<file path="src/rtl/digital_clock_rtc.sv">
// rtl/digital_clock_rtc.sv - real-time clock with prescaler, time/alarm load and 12/24 h display
module digital_clock_rtc #(
  parameter logic [31:0] TICK_DIV = 32'd50000000
) (
  input  logic       Clk,
  input  logic       reset_n,
  input  logic       run,
  input  logic       mode_12h,
  input  logic       set_valid,
  input  logic [4:0] set_hours,
  input  logic [5:0] set_minutes,
  input  logic [5:0] set_seconds,
  input  logic       alarm_wr,
  input  logic [4:0] alarm_hours,
  input  logic [5:0] alarm_minutes,
  input  logic       alarm_clr,
  output logic [5:0] seconds,
  output logic [5:0] minutes,
  output logic [4:0] hours,
  output logic [4:0] disp_hours,
  output logic       pm,
  output logic       tick,
  output logic       set_ack,
  output logic       set_err,
  output logic       alarm
);

  logic [31:0] presc;
  logic [4:0]  al_h;
  logic [5:0]  al_m;
  logic        armed;
  logic        set_ok, alarm_ok, inc, match;
  logic [5:0]  n_sec, n_min;
  logic [4:0]  n_hr;

  assign set_ok   = set_valid && (set_hours <= 5'd23) && (set_minutes <= 6'd59) && (set_seconds <= 6'd59);
  // A simultaneous time load always shadows an alarm write.
  assign alarm_ok = alarm_wr && !set_valid && (alarm_hours <= 5'd23) && (alarm_minutes <= 6'd59);
  assign inc      = run && (presc == TICK_DIV - 32'd1);

  always_comb begin
    n_sec = seconds + 6'd1;
    n_min = minutes;
    n_hr  = hours;
    if (seconds == 6'd59) begin
      n_sec = 6'd0;
      n_min = minutes + 6'd1;
      if (minutes == 6'd59) begin
        n_min = 6'd0;
        n_hr  = (hours == 5'd23) ? 5'd0 : hours + 5'd1;
      end
    end
  end

  assign match = armed && inc && !set_ok && (n_sec == 6'd0) && (n_min == al_m) && (n_hr == al_h);

  always_ff @(posedge Clk or negedge reset_n) begin
    if (!reset_n) begin
      presc   <= 32'd0;
      seconds <= 6'd0;
      minutes <= 6'd0;
      hours   <= 5'd0;
      tick    <= 1'b0;
      set_ack <= 1'b0;
      set_err <= 1'b0;
      alarm   <= 1'b0;
      al_h    <= 5'd0;
      al_m    <= 6'd0;
      armed   <= 1'b0;
    end else begin
      tick <= 1'b0;
      if (set_ok) begin
        seconds <= set_seconds;
        minutes <= set_minutes;
        hours   <= set_hours;
        presc   <= 32'd0;
      end else if (run) begin
        if (inc) begin
          presc   <= 32'd0;
          seconds <= n_sec;
          minutes <= n_min;
          hours   <= n_hr;
          tick    <= 1'b1;
        end else begin
          presc <= presc + 32'd1;
        end
      end
      if (alarm_ok) begin
        al_h  <= alarm_hours;
        al_m  <= alarm_minutes;
        armed <= 1'b1;
      end
      if (match)
        alarm <= 1'b1;
      else if (alarm_clr)
        alarm <= 1'b0;
      set_ack <= (set_ok && !alarm_wr) || alarm_ok;
      set_err <= (set_valid && (alarm_wr || !set_ok)) || (alarm_wr && !set_valid && !alarm_ok);
    end
  end

  always_comb begin
    disp_hours = hours;
    pm         = 1'b0;
    if (mode_12h) begin
      if (hours == 5'd0) begin
        disp_hours = 5'd12;
      end else if (hours >= 5'd12) begin
        pm = 1'b1;
        if (hours > 5'd12)
          disp_hours = hours - 5'd12;
      end
    end
  end

endmodule
</file>
<file path="config.mk">
export PLATFORM = ihp-sg13g2
export DESIGN_NAME = digital_clock_rtc
export DESIGN_NICKNAME = d
export VERILOG_FILES = /design/src/rtl/digital_clock_rtc.sv
export SDC_FILE = /design/constraint.sdc
export NUM_CORES = 1
export LEC_CHECK = 0
export BUFFER_PORTS_ARGS = -buffer_cell sg13g2_buf_2
export CORE_ASPECT_RATIO = 1.75
export CORE_MARGIN = 20
export CORE_UTILIZATION = 25
export DETAILED_ROUTE_END_ITERATION = 7
export GPL_TIMING_DRIVEN = 0
export HOLD_SLACK_MARGIN = 0.02
export PLACE_DENSITY_LB_ADDON = 0.3
export SLEW_MARGIN = 15
export SYNTH_ARGS = -nofsm -noshare
export SYNTH_HDL_FRONTEND = slang
export SYNTH_SLANG_ARGS = --single-unit
</file>
<file path="constraint.sdc">
create_clock -name Clk -period 2.1 [get_ports Clk]
set_input_delay 0.21 -clock Clk [delete_from_list [all_inputs] [get_ports Clk]]
set_output_delay 0.21 -clock Clk [all_outputs]
set_load 0.05 [all_outputs]
</file>
* After elaboration in Yosys (flattened, before gate mapping) *
Cells that the tools add are included.

storage, ports and cells
  register bits after elaboration = 65
  input port bits = 35
  output and inout bits = 27
  word-level logic and storage cells = 87

cells by class
  add/sub/neg operators = 5
  order comparisons = 7
  equal/unequal tests = 6
  muxes and demuxes = 30
  reductions and logical operators = 28

operators by type and width
  cell                   number
  $mux 32                3
  $mux 6                 9
  $mux 5                 10
  $add 32x1->32 const B  1
  $eq 32x26->1 const B   1
  $le 6x6->1 const B     3
  $logic_and 1x1->1      15
  $add 6x1->6 const B    2
  $eq 6x6->1 const B     2
  $le 5x5->1 const B     2
  $mux 1                 8
  $eq 6x6->1             1
  $logic_not 6->1        1
  $reduce_bool 2->1      3
  $add 5x1->5 const B    1
  $eq 5x5->1             1
  $eq 5x5->1 const B     1
  $ge 5x4->1 const B     1
  $gt 5x4->1 const B     1
  $logic_not 5->1        1
  $sub 5x4->5 const B    1
  $logic_not 1->1        4
  $logic_or 1x1->1       3
  $reduce_and 2->1       1

* Longest topological paths before layout *
Gate-level depths: netlist (run 1).

  word-level depth = 10
  mapped depth = 12
  depth with buffers taken out = 7

* Worst setup path after synthesis (run 1) *
Ideal clock, no wire load.

  kind = flip-flop to flip-flop
  from = reg seconds[0]
  to = reg hours[3]
  setup time = 0.122 ns
  data arrival time = 1.553 ns
  data required time = 1.978 ns
  path slack = 0.425 ns
  cell stages (with the launch flop) = 9
  path buffers = 1
  clock period less this slack = 1.675 ns
  cell sequence = dfrbpq_1 -> nand2_1 -> nor4_1 -> buf_1 -> and3_1 -> nand3_1 -> nor2_1 -> mux2_1 -> mux2_1

between the ends
  longest elaborated chain between the ends = 5

ends and longest elaborated chain
  element                 line  source
  from (decl)             17    output logic [5:0] seconds,
  from (signal assigned)  73    seconds <= set_seconds;
  from (signal assigned)  80    seconds <= n_sec;
  $eq 6x6->1              45    if (seconds == 6'd59) begin
  $mux 5                  45
  $mux 5                  78    if (inc) begin
  $mux 5                  77    end else if (run) begin
  $mux 5                  72    if (set_ok) begin
  to (signal assigned)    75    hours <= set_hours;
  to (signal assigned)    82    hours <= n_hr;
  to (decl)               19    output logic [4:0] hours,

No other way between the ends. The select of a mux whose other input is x is not followed.
A chain may end at the register's enable or synchronous reset.

* Worst setup path in the final report (run 1) *
  from = reg presc[9]
  to = reg presc[17]

between the ends
  longest elaborated chain between the ends = 5
  elaborated cells between the ends (all ways) = 6
  classes of those cells = add/sub (1); eq/ne (1); mux (3); reduce/logical (1)

ends and longest elaborated chain
  element                                                                line  source
  from (decl)                                                            28    logic [31:0] presc;
  from (signal assigned)                                                 85    presc <= presc + 32'd1;
  parallel branches: the longest is 2 deep, another holds $add 32x1->32  --
  $mux 32 *                                                              78
  $mux 32 *                                                              77
  $mux 32 *                                                              72

Every way passes the cells marked *. The select of a mux whose other input is x is not followed.

==> flow_summary.json, run 1 <==
{
  "status": "complete, but fails checks",
  "violations": "fanout limit",
  "cpMostUsedCell": "buf_1",
  "peakVddDrop_uv": 9091,
  "wl_um": 16770,
  "cts_tree": "done",
  "netlist_instances": 445,
  "via_per_inst": 6.289,
  "yosysSeqAreaShare_pct": 45.60,
  "syn_nets": 480,
  "critPathRequiredTime_ns": 2.27,
  "critPathCaptureType": "register",
  "post_drt_wl_per_cell_um": 29.74,
  "grt_pass1_wl_um": 25500,
  "clock-root-buffer": "buf_8",
  "grt_util_all_layers_pct": 5.315,
  "hold_class": "primary input to register",
  "yosysWarnings": 1,
  "path_buf_inv": 4,
  "yosysUniqueCellTypes": 32,
  "netlist_area_mm2": 0.006984,
  "cp.arrival_ns": 2.07,
  "grt_pass1_vias": 3628,
  "clkSinkCount": 65,
  "drt_iter0_drc": 144,
  "coreArea_mm2": 0.02710,
  "cts_resized": 0,
  "grt_max_degree": 17,
  "die_w_um": 166.3,
  "fmax_mhz": 525.8,
  "crit_path_max_fanout": 8,
  "dr.pass1.iters": 4,
  "synth.area.top_cells": "dfrbpq_1, mux2_1, nor2_1, o21ai_1, xor2_1",
  "io_pins": 62,
  "maxCapViolCount": 0,
  "setup_viol": 0,
  "switchingPower_mw": 0.8966,
  "placedInstanceArea_mm2": 0.007726,
  "reg2reg_from": "presc[9]",
  "fin_area_mm2": 0.008557,
  "cp_slowest_cell": "nor4_1",
  "finalCritPeriodShare_pct": 90.57,
  "p_clk_share_pct": 40.4,
  "start_kind": "register",
  "yosysTopAreaCell": "dfrbpq_1",
  "crit_type": "register to register",
  "cts_setup_buffers": 0,
  "finalSetupTns_ns": 0,
  "r2r_slack_ns": 0.20,
  "place_ws_ns": 0.2310,
  "synth.avg_cell_area_um2": 15.69,
  "worstMarginPinSlew_ns": 0.3306,
  "layout.nets": 586,
  "hold_path_end": "minutes[1]",
  "drive_gt1_share_pct": 15.96,
  "period_minus_slack_ns": 1.902,
  "io_buffers": 61,
  "drv_slew": 0,
  "hold_viol": 0,
  "numCtsBuffers": 17,
  "slowest_delay_ns": 0.31,
  "combPwrFrac_pct": 14.0,
  "powerDensity_mw_per_mm2": 474.3,
  "overflow": 0,
  "ant_nets": 0,
  "fin_skew_ns": 0.006726,
  "synth.top_cell.area_share_pct": 45.60,
  "gp_congestion": 0.5189,
  "clk_latency_ns": 0.29,
  "path_clk_slew_ns": 0.03,
  "p_leak_nw": 1196,
  "min_path_cells": 3,
  "area_growth_pct": 22.53,
  "swShare_pct": 22.09,
  "relSlewSlack_pct": 86.81,
  "antenna_found_initial": 0,
  "taps": 0,
  "drc": 0,
  "antenna_cells": 0,
  "ff2ff_path_depth": 11,
  "dp_hpwl_um": 13370,
  "p_int_mw": 3.161,
  "cts_buffer_depth": 2,
  "vias": 3547,
  "crit_chain": "nor4_1 -> and3_1 -> nand4_1 -> buf_1 -> nand3_1 -> buf_1 -> buf_2 -> buf_1 -> nor2_1 -> o21ai_1 -> o21ai_1",
  "drv_fanout": 1,
  "r2r-end": "presc[17]",
  "htreeDepth": 4,
  "start_util_pct": 25.77,
  "layout_setup_ws_ns": 0.1980,
  "cts_hold_buf": 0,
  "p_seq_share_pct": 45.6,
  "rsz0062_at_grt": "no",
  "placementRows": 57,
  "die_h_um": 261.1,
  "dieArea_mm2": 0.04343,
  "hold_start": "set_minutes[1]",
  "yosys_register_bits": 65,
  "crit_family": "simple AND/OR/NAND/NOR gates"
}
-- how the worst max path moves through the flow --
stage	start	to	slack [ns]	cells past startpoint
after global routing	presc[9]	presc[17]	0.02	11
after CTS	presc[9]	presc[17]	0.22	11
final	presc[9]	presc[17]	0.20	11
after floorplan	seconds[0]	hours[3]	0.42	8
after global placement	presc[3]	presc[31]	0.37	7
after detailed placement	presc[9]	presc[17]	0.23	11
-- cell usage in the layout (no fill, tap or decap), drive strengths merged, types with 3 or more instances in the layout --
cell type and instances:
xor2 21, or2 4, or4 3, a21o 4, nand2b 10, xnor2 17
a21oi 18, nand4 18, nor4 13, nand2 35, inv 40, dfrbpq 65
a22oi 8, a221oi 5, mux2 23, and2 5, and4 4, nand3 23
and3 3, nor3 8, nor2 54, nor2b 9, o21ai 36, buf 134
-- routing by layer --
layer | vias to the layer above | routed length (µm) | track usage (%)
Metal3 | 78 | 6811 | 7.571
Metal4 | 0 | 444 | 0.1033
Metal1 | 1820 | - | -
Metal5 | - | 0 | 0
Metal2 | 1649 | 9518 | 14.41
-- synth_stat cells, drive strengths merged --
cell and instances:
mux2 23, or4 3, a22oi 8, inv 25
a21o 4, and2 5, buf 30, dfrbpq 65
and3 3, xnor2 17, and4 4, nand3b 2
a21oi 18, nor2b 9, or2 4, nand2 35
or3 2, nand2b 10, o21ai 36, nand3 23
nand4 18, a221oi 5, xor2 21, nor3 8
nor4 13, nor2 54
-- flip-flops by register name (all words and copies together), names as in the netlist --
signal and count:
seconds 6, tick 1, alarm 1, set_ack 1, al_m 6, minutes 6, al_h 5, armed 1
set_err 1, hours 5, presc 32
-- per-stage QoR --
step           power, mW  instances  utilization [%]  hold slack, ns
2_1_floorplan      2.227        445                -          0.2631
3_3_place_gp       2.407        506            27.82          0.2869
3_5_place_dp       2.433        532            28.51          0.2817
4_1_cts            4.092        564            31.58         0.05240
5_1_grt            4.199        564            31.58         0.05894
6_report           4.058        564            31.58         0.07603
-- cell families after synthesis --
family	share of synthesized area [%]
AND/OR/NAND/NOR	25.28
buffers and inverters	5.144
multiplexers	5.976
flip-flops	45.60
XOR/XNOR	7.898
AO/OA/AOI/OAI	10.10
-- layout make-up --
class                      instances  area (µm²)
fill                            1838       18540
multi-input combinational        325        3440
sequential                        65        3184
clock buffer                      17       749.3
timing repair buffer              87       742.1
buffer                            30       223.2
inverter                          25       136.1
clock inverter                    15       81.65
-- power by group through the flow --
| stage | sequential (mW) | clock (mW) | combinational [mW] |
|---|---|---|---|
| finish | 1.85 | 1.64 | 0.567 |
| global route | 1.86 | 1.72 | 0.615 |
| CTS | 1.85 | 1.67 | 0.572 |
| detailed placement | 1.86 | 0 | 0.568 |
| global placement | 1.86 | 0 | 0.543 |
| floorplan | 1.93 | 0 | 0.298 |
-- tightest hold or removal path: stages --
cell,delay [ns]
buf_2,0.06
nand2_1,0.03
o21ai_1,0.04
No activity file was read; power rests on OpenSTA's default activity.
==> run 2, diff against run 1 <==
Settings changed: CELL_PAD_IN_SITES_DETAIL_PLACEMENT from default to 0, CELL_PAD_IN_SITES_GLOBAL_PLACEMENT from default to 1.
==> run 2 against run 1 <==
The run still ends with fanout limit unresolved. Routed wire length up 4.0%. Worst setup slack worse by 0.011 ns. Final cell count up 0.71%. Cell area up 0.45%. First-iteration DRC count up 10%. Critical path depth down 2. Sequential power about the same. Register-to-register slack about the same. Die area unchanged. Clock power about the same. Highest routed layer unchanged.
==> flow_summary.json, run 2 (same netlist as run 1, synthesis figures left out) <==
{
  "status": "complete, but fails checks",
  "violations": "fanout limit",
  "top_register": "presc",
  "critPathCaptureType": "register",
  "start_kind": "register",
  "crit_path_max_fanout": 8,
  "cp.arrival_ns": 2.08,
  "io_buffers": 61,
  "io_pins": 62,
  "min_path_cells": 3,
  "drv_fanout": 1,
  "switchingPower_mw": 0.9138,
  "placedInstanceArea_mm2": 0.007733,
  "clock-root-buffer": "buf_8",
  "layout.nets": 590,
  "hold_viol": 0,
  "register_area_mm2": 0.003184,
  "drv_slew": 0,
  "clk_latency_ns": 0.30,
  "fin_area_mm2": 0.008595,
  "rsz0062_at_grt": "no",
  "setup_viol": 0,
  "via_per_inst": 6.338,
  "clkSinkCount": 65,
  "combPwrFrac_pct": 14.1,
  "coreArea_mm2": 0.02710,
  "metal3_length_um": 6854,
  "wl_metal4_um": 439,
  "numCtsBuffers": 17,
  "drive_gt1_share_pct": 16.20,
  "swShare_pct": 22.42,
  "critPathRequiredTime_ns": 2.27,
  "path_clk_slew_ns": 0.03,
  "dp_hpwl_um": 13890,
  "powerDensity_mw_per_mm2": 474.3,
  "hold_path_end": "minutes[1]",
  "cts_buffer_depth": 2,
  "placementRows": 57,
  "p_seq_share_pct": 45.5,
  "fill_cells": 1841,
  "dieArea_mm2": 0.04343,
  "overflow": 0,
  "p_leak_nw": 1192,
  "wl_um": 17440,
  "maxCapViolCount": 0,
  "taps": 0,
  "largest_reg_flops": 32,
  "fin_skew_ns": 0.01142,
  "r2r-end": "alarm",
  "r2r_slack_ns": 0.19,
  "reg2reg_from": "seconds[0]",
  "die_w_um": 166.3,
  "drt_iter0_drc": 159,
  "peakVddDrop_uv": 15120,
  "post_drt_wl_per_cell_um": 30.70,
  "grt_util_all_layers_pct": 5.621,
  "grt_pass1_wl_um": 26770,
  "start_util_pct": 25.77,
  "gp_congestion": 0.5394,
  "grt_pass1_vias": 3679,
  "relSlewSlack_pct": 85.36,
  "antenna_found_initial": 0,
  "p_total_mw": 4.076,
  "grt_max_degree": 17,
  "cts_hold_buf": 0,
  "hold_class": "primary input to register",
  "layout_common_cells": "buf_2, dfrbpq_1, buf_1, nor2_1, inv_1",
  "cts_tree": "done",
  "finalSetupTns_ns": 0,
  "multi_input_area_mm2": 0.003440,
  "final_core_util_pct": 31.72,
  "finalCritPeriodShare_pct": 91.10,
  "fmax_mhz": 522.7,
  "die_h_um": 261.1,
  "htreeDepth": 4,
  "period_minus_slack_ns": 1.913,
  "ant_nets": 0,
  "drc": 0,
  "ff2ff_path_depth": 9,
  "wl_metal2_um": 10150,
  "crit_type": "register to register",
  "p_clk_share_pct": 40.4,
  "p_int_mw": 3.161,
  "dr.pass1.iters": 4,
  "antenna_cells": 0,
  "worstMarginPinSlew_ns": 0.3671,
  "hold_start": "set_minutes[1]",
  "area_growth_pct": 23.07,
  "vias": 3600
}
[run 2: area by class of cell]
type                    instances  share of cell area (%)
multi-input cells             325                   40.03
flip-flops and latches         65                   37.05
repair buffers                 91                   9.077
clock buffers                  17                   8.719
plain buffers                  30                   2.597
inverters                      25                   1.583
clock inverters                15                  0.9500
[run 2: how the worst max path moves through the flow]
stage	slack, ns	to	cells past startpoint	startpoint
2_1_floorplan	0.42	hours[3]	8	seconds[0]
3_3_place_gp	0.19	presc[31]	7	presc[3]
3_5_place_dp	0.16	presc[31]	7	presc[3]
6_report	0.19	alarm	9	seconds[0]
4_1_cts	0.13	presc[31]	7	presc[3]
5_1_grt	0.02	presc[25]	11	presc[26]
[run 2: repair_timing]
item                                    CTS  global route
endpoints found under the setup margin    0             4
gates resized for setup                   0             0
hold endpoints to repair                  0             0
setup buffers                             0             3
[run 2: worst max-delay path, cell delays in order, from the launching register on]
cell	delay [ns]
dfrbpq_1	0.24
nand2_1	0.20
nor4_1	0.17
buf_1	0.15
buf_1	0.20
and3_1	0.20
nand3_1	0.14
mux2_1	0.21
nand4_1	0.16
o21ai_1	0.12
[run 2: power by group through the flow]
stage          Clock [mW]  Combinational (mW)  Sequential, mW
2_1_floorplan           0               0.298            1.93
4_1_cts              1.67               0.576            1.86
6_report             1.65               0.574            1.85
5_1_grt              1.73               0.626            1.87
3_5_place_dp            0               0.572            1.87
3_3_place_gp            0               0.548            1.87
[run 2: per-stage QoR]
step	hold slack (ns)	setup slack [ns]	instances
2_1_floorplan	0.2631	0.4249	445
3_3_place_gp	0.2870	0.1870	506
6_report	0.06982	0.1869	568
5_1_grt	0.04436	0.02445	568
4_1_cts	0.04508	0.1310	565
3_5_place_dp	0.2858	0.1603	533
[run 2: metal layers]
metal | GRT usage, % | vias to the layer above | part of all wire (%)
Metal5 | 0 | - | 0
Metal4 | 0.09297 | 0 | 2.5
Metal3 | 7.689 | 73 | 39
Metal2 | 15.67 | 1694 | 58
Metal1 | - | 1833 | -
==> run 3, diff against run 2 <==
Settings changed: BUFFER_PORTS_ARGS -buffer_cell sg13g2_buf_2 to default, DONT_BUFFER_PORTS from default to 1.
==> run 3 against run 2 <==
The flow still finishes with violations (fanout limit). Via count down 6.8%. Highest routed layer unchanged. Clock power barely moved. Final cell count decreased by 10%. Register-to-register slack got worse by 0.02 ns. Clock skew decreased by 0.0050 ns. Clock-buffer cell count stayed put. Critical path type unchanged. Global-route usage decreased by 0.28 points. Cell area shrank 4.1%.
==> flow_summary.json, run 3 (same netlist as run 1, synthesis figures left out) <==
{
  "fin_area_mm2": 0.008239,
  "fin_skew_ns": 0.006448,
  "crit_type": "register to register",
  "coreArea_mm2": 0.02710,
  "ant_nets": 0,
  "cts_tree": "done",
  "wl_um": 16710,
  "largest_reg_flops": 32,
  "hold_viol": 0,
  "clock-root-buffer": "buf_8",
  "via_per_inst": 6.569,
  "numCtsBuffers": 17,
  "grt_pass1_wl_um": 25140,
  "fmax_mhz": 518.5,
  "clkSinkCount": 65,
  "setup_viol": 0,
  "ff2ff_path_depth": 7,
  "dp_hpwl_um": 12890,
  "violations": "fanout limit",
  "period_minus_slack_ns": 1.929,
  "switchingPower_mw": 0.8721,
  "place_ws_ns": 0.003709,
  "drive_gt1_share_pct": 7.045,
  "p_leak_nw": 1221,
  "drc": 0,
  "drv_slew": 0,
  "hold_class": "primary input to async pin",
  "critPathCaptureType": "register",
  "dr.pass1.iters": 4,
  "antenna_cells": 0,
  "io_pins": 62,
  "taps": 0,
  "placedInstanceArea_mm2": 0.007100,
  "critPathRequiredTime_ns": 2.28,
  "top_register": "presc",
  "combPwrFrac_pct": 10.2,
  "swShare_pct": 21.78,
  "finalCritPeriodShare_pct": 91.84,
  "p_int_mw": 3.130,
  "die_h_um": 261.1,
  "worstMarginPinSlew_ns": 0.5507,
  "peakVddDrop_uv": 10910,
  "cts_buffer_depth": 2,
  "path_clk_slew_ns": 0.03,
  "start_util_pct": 25.77,
  "finalSetupTns_ns": 0,
  "gp_congestion": 0.5338,
  "vias": 3357,
  "drv_fanout": 1,
  "powerDensity_mw_per_mm2": 485.9,
  "relSlewSlack_pct": 78.04,
  "layout_common_cells": "dfrbpq_1, nor2_1, buf_1, inv_1, o21ai_1",
  "p_seq_share_pct": 48.7,
  "antenna_found_initial": 0,
  "placementRows": 57,
  "clk_latency_ns": 0.29,
  "layout.nets": 533,
  "post_drt_wl_per_cell_um": 32.71,
  "hold_ws_ns": 0.02862,
  "status": "complete, but fails checks",
  "rsz0062_at_grt": "no",
  "final_common_cell": "dfrbpq_1",
  "maxCapViolCount": 0,
  "layout_setup_ws_ns": 0.1714,
  "start_kind": "register",
  "crit_path_max_fanout": 6,
  "final_core_util_pct": 30.41,
  "htreeDepth": 4,
  "drt_iter0_drc": 177,
  "area_growth_pct": 17.98,
  "cp.arrival_ns": 2.10,
  "overflow": 0,
  "grt_max_degree": 66,
  "io_buffers": 0,
  "dieArea_mm2": 0.04343,
  "p_clk_share_pct": 41.1,
  "die_w_um": 166.3,
  "grt_pass1_vias": 3280,
  "grt_util_all_layers_pct": 5.342,
  "cts_setup_buffers": 0
}
run 3: area by class of cell:
class / instances / area (µm²)
multi-input combinational: 325 / 3444
fill: 1806 / 18860
timing repair buffer: 34 / 411.9
sequential: 65 / 3193
clock buffer: 17 / 749.3
inverter: 25 / 136.1
clock inverter: 15 / 81.65
buffer: 30 / 223.2
run 3: routing by layer:
| layer | global-route usage [%] | wire, µm |
|---|---|---|
| Metal5 | 0 | 0 |
| Metal4 | 0 | 370 |
| Metal3 | 7.230 | 6498 |
| Metal2 | 15.08 | 9844 |
run 3: repair_timing:
item / 4_1_cts / 5_1_grt
setup endpoints to repair: 0 / 3
endpoints found under the hold margin: 16 / 3
resized for setup: 0 / 7
hold buffers: 16 / 2
run 3: critical path: stages, from the launching register on:
cell and delay [ns]:
dfrbpq_1 0.22, nand4_1 0.28, nor2_2 0.21, nand4_1 0.23, nor3_2 0.24, nand4_1 0.32, nor3_2 0.13, mux2_1 0.18
run 3: power by group through the flow:
stage | Combinational [mW] | Sequential [mW] | Clock, mW
3_3_place_gp | 0.371 | 1.96 | 0
6_report | 0.408 | 1.95 | 1.65
3_5_place_dp | 0.385 | 1.96 | 0
5_1_grt | 0.452 | 1.96 | 1.73
4_1_cts | 0.408 | 1.95 | 1.67
2_1_floorplan | 0.298 | 1.93 | 0
run 3: worst paths after layout:
path / startpoint / to / slack, ns
worst max-delay path: presc[2] / presc[31] / 0.17
max in group asynchronous: reset_n / al_h[2] / 1.65
worst min register to register: armed / armed / 0.30
min in group Clk: set_seconds[3] / seconds[3] / 0.05
worst min-delay path: reset_n / al_h[4] / 0.03
worst max register to register: presc[2] / presc[31] / 0.17
run 3: through the flow:
step / cells / power (mW)
final: 511 / 4.003
after global routing: 511 / 4.146
after CTS: 509 / 4.029
after detailed placement: 461 / 2.345
after global placement: 445 / 2.331
after floorplan: 445 / 2.227
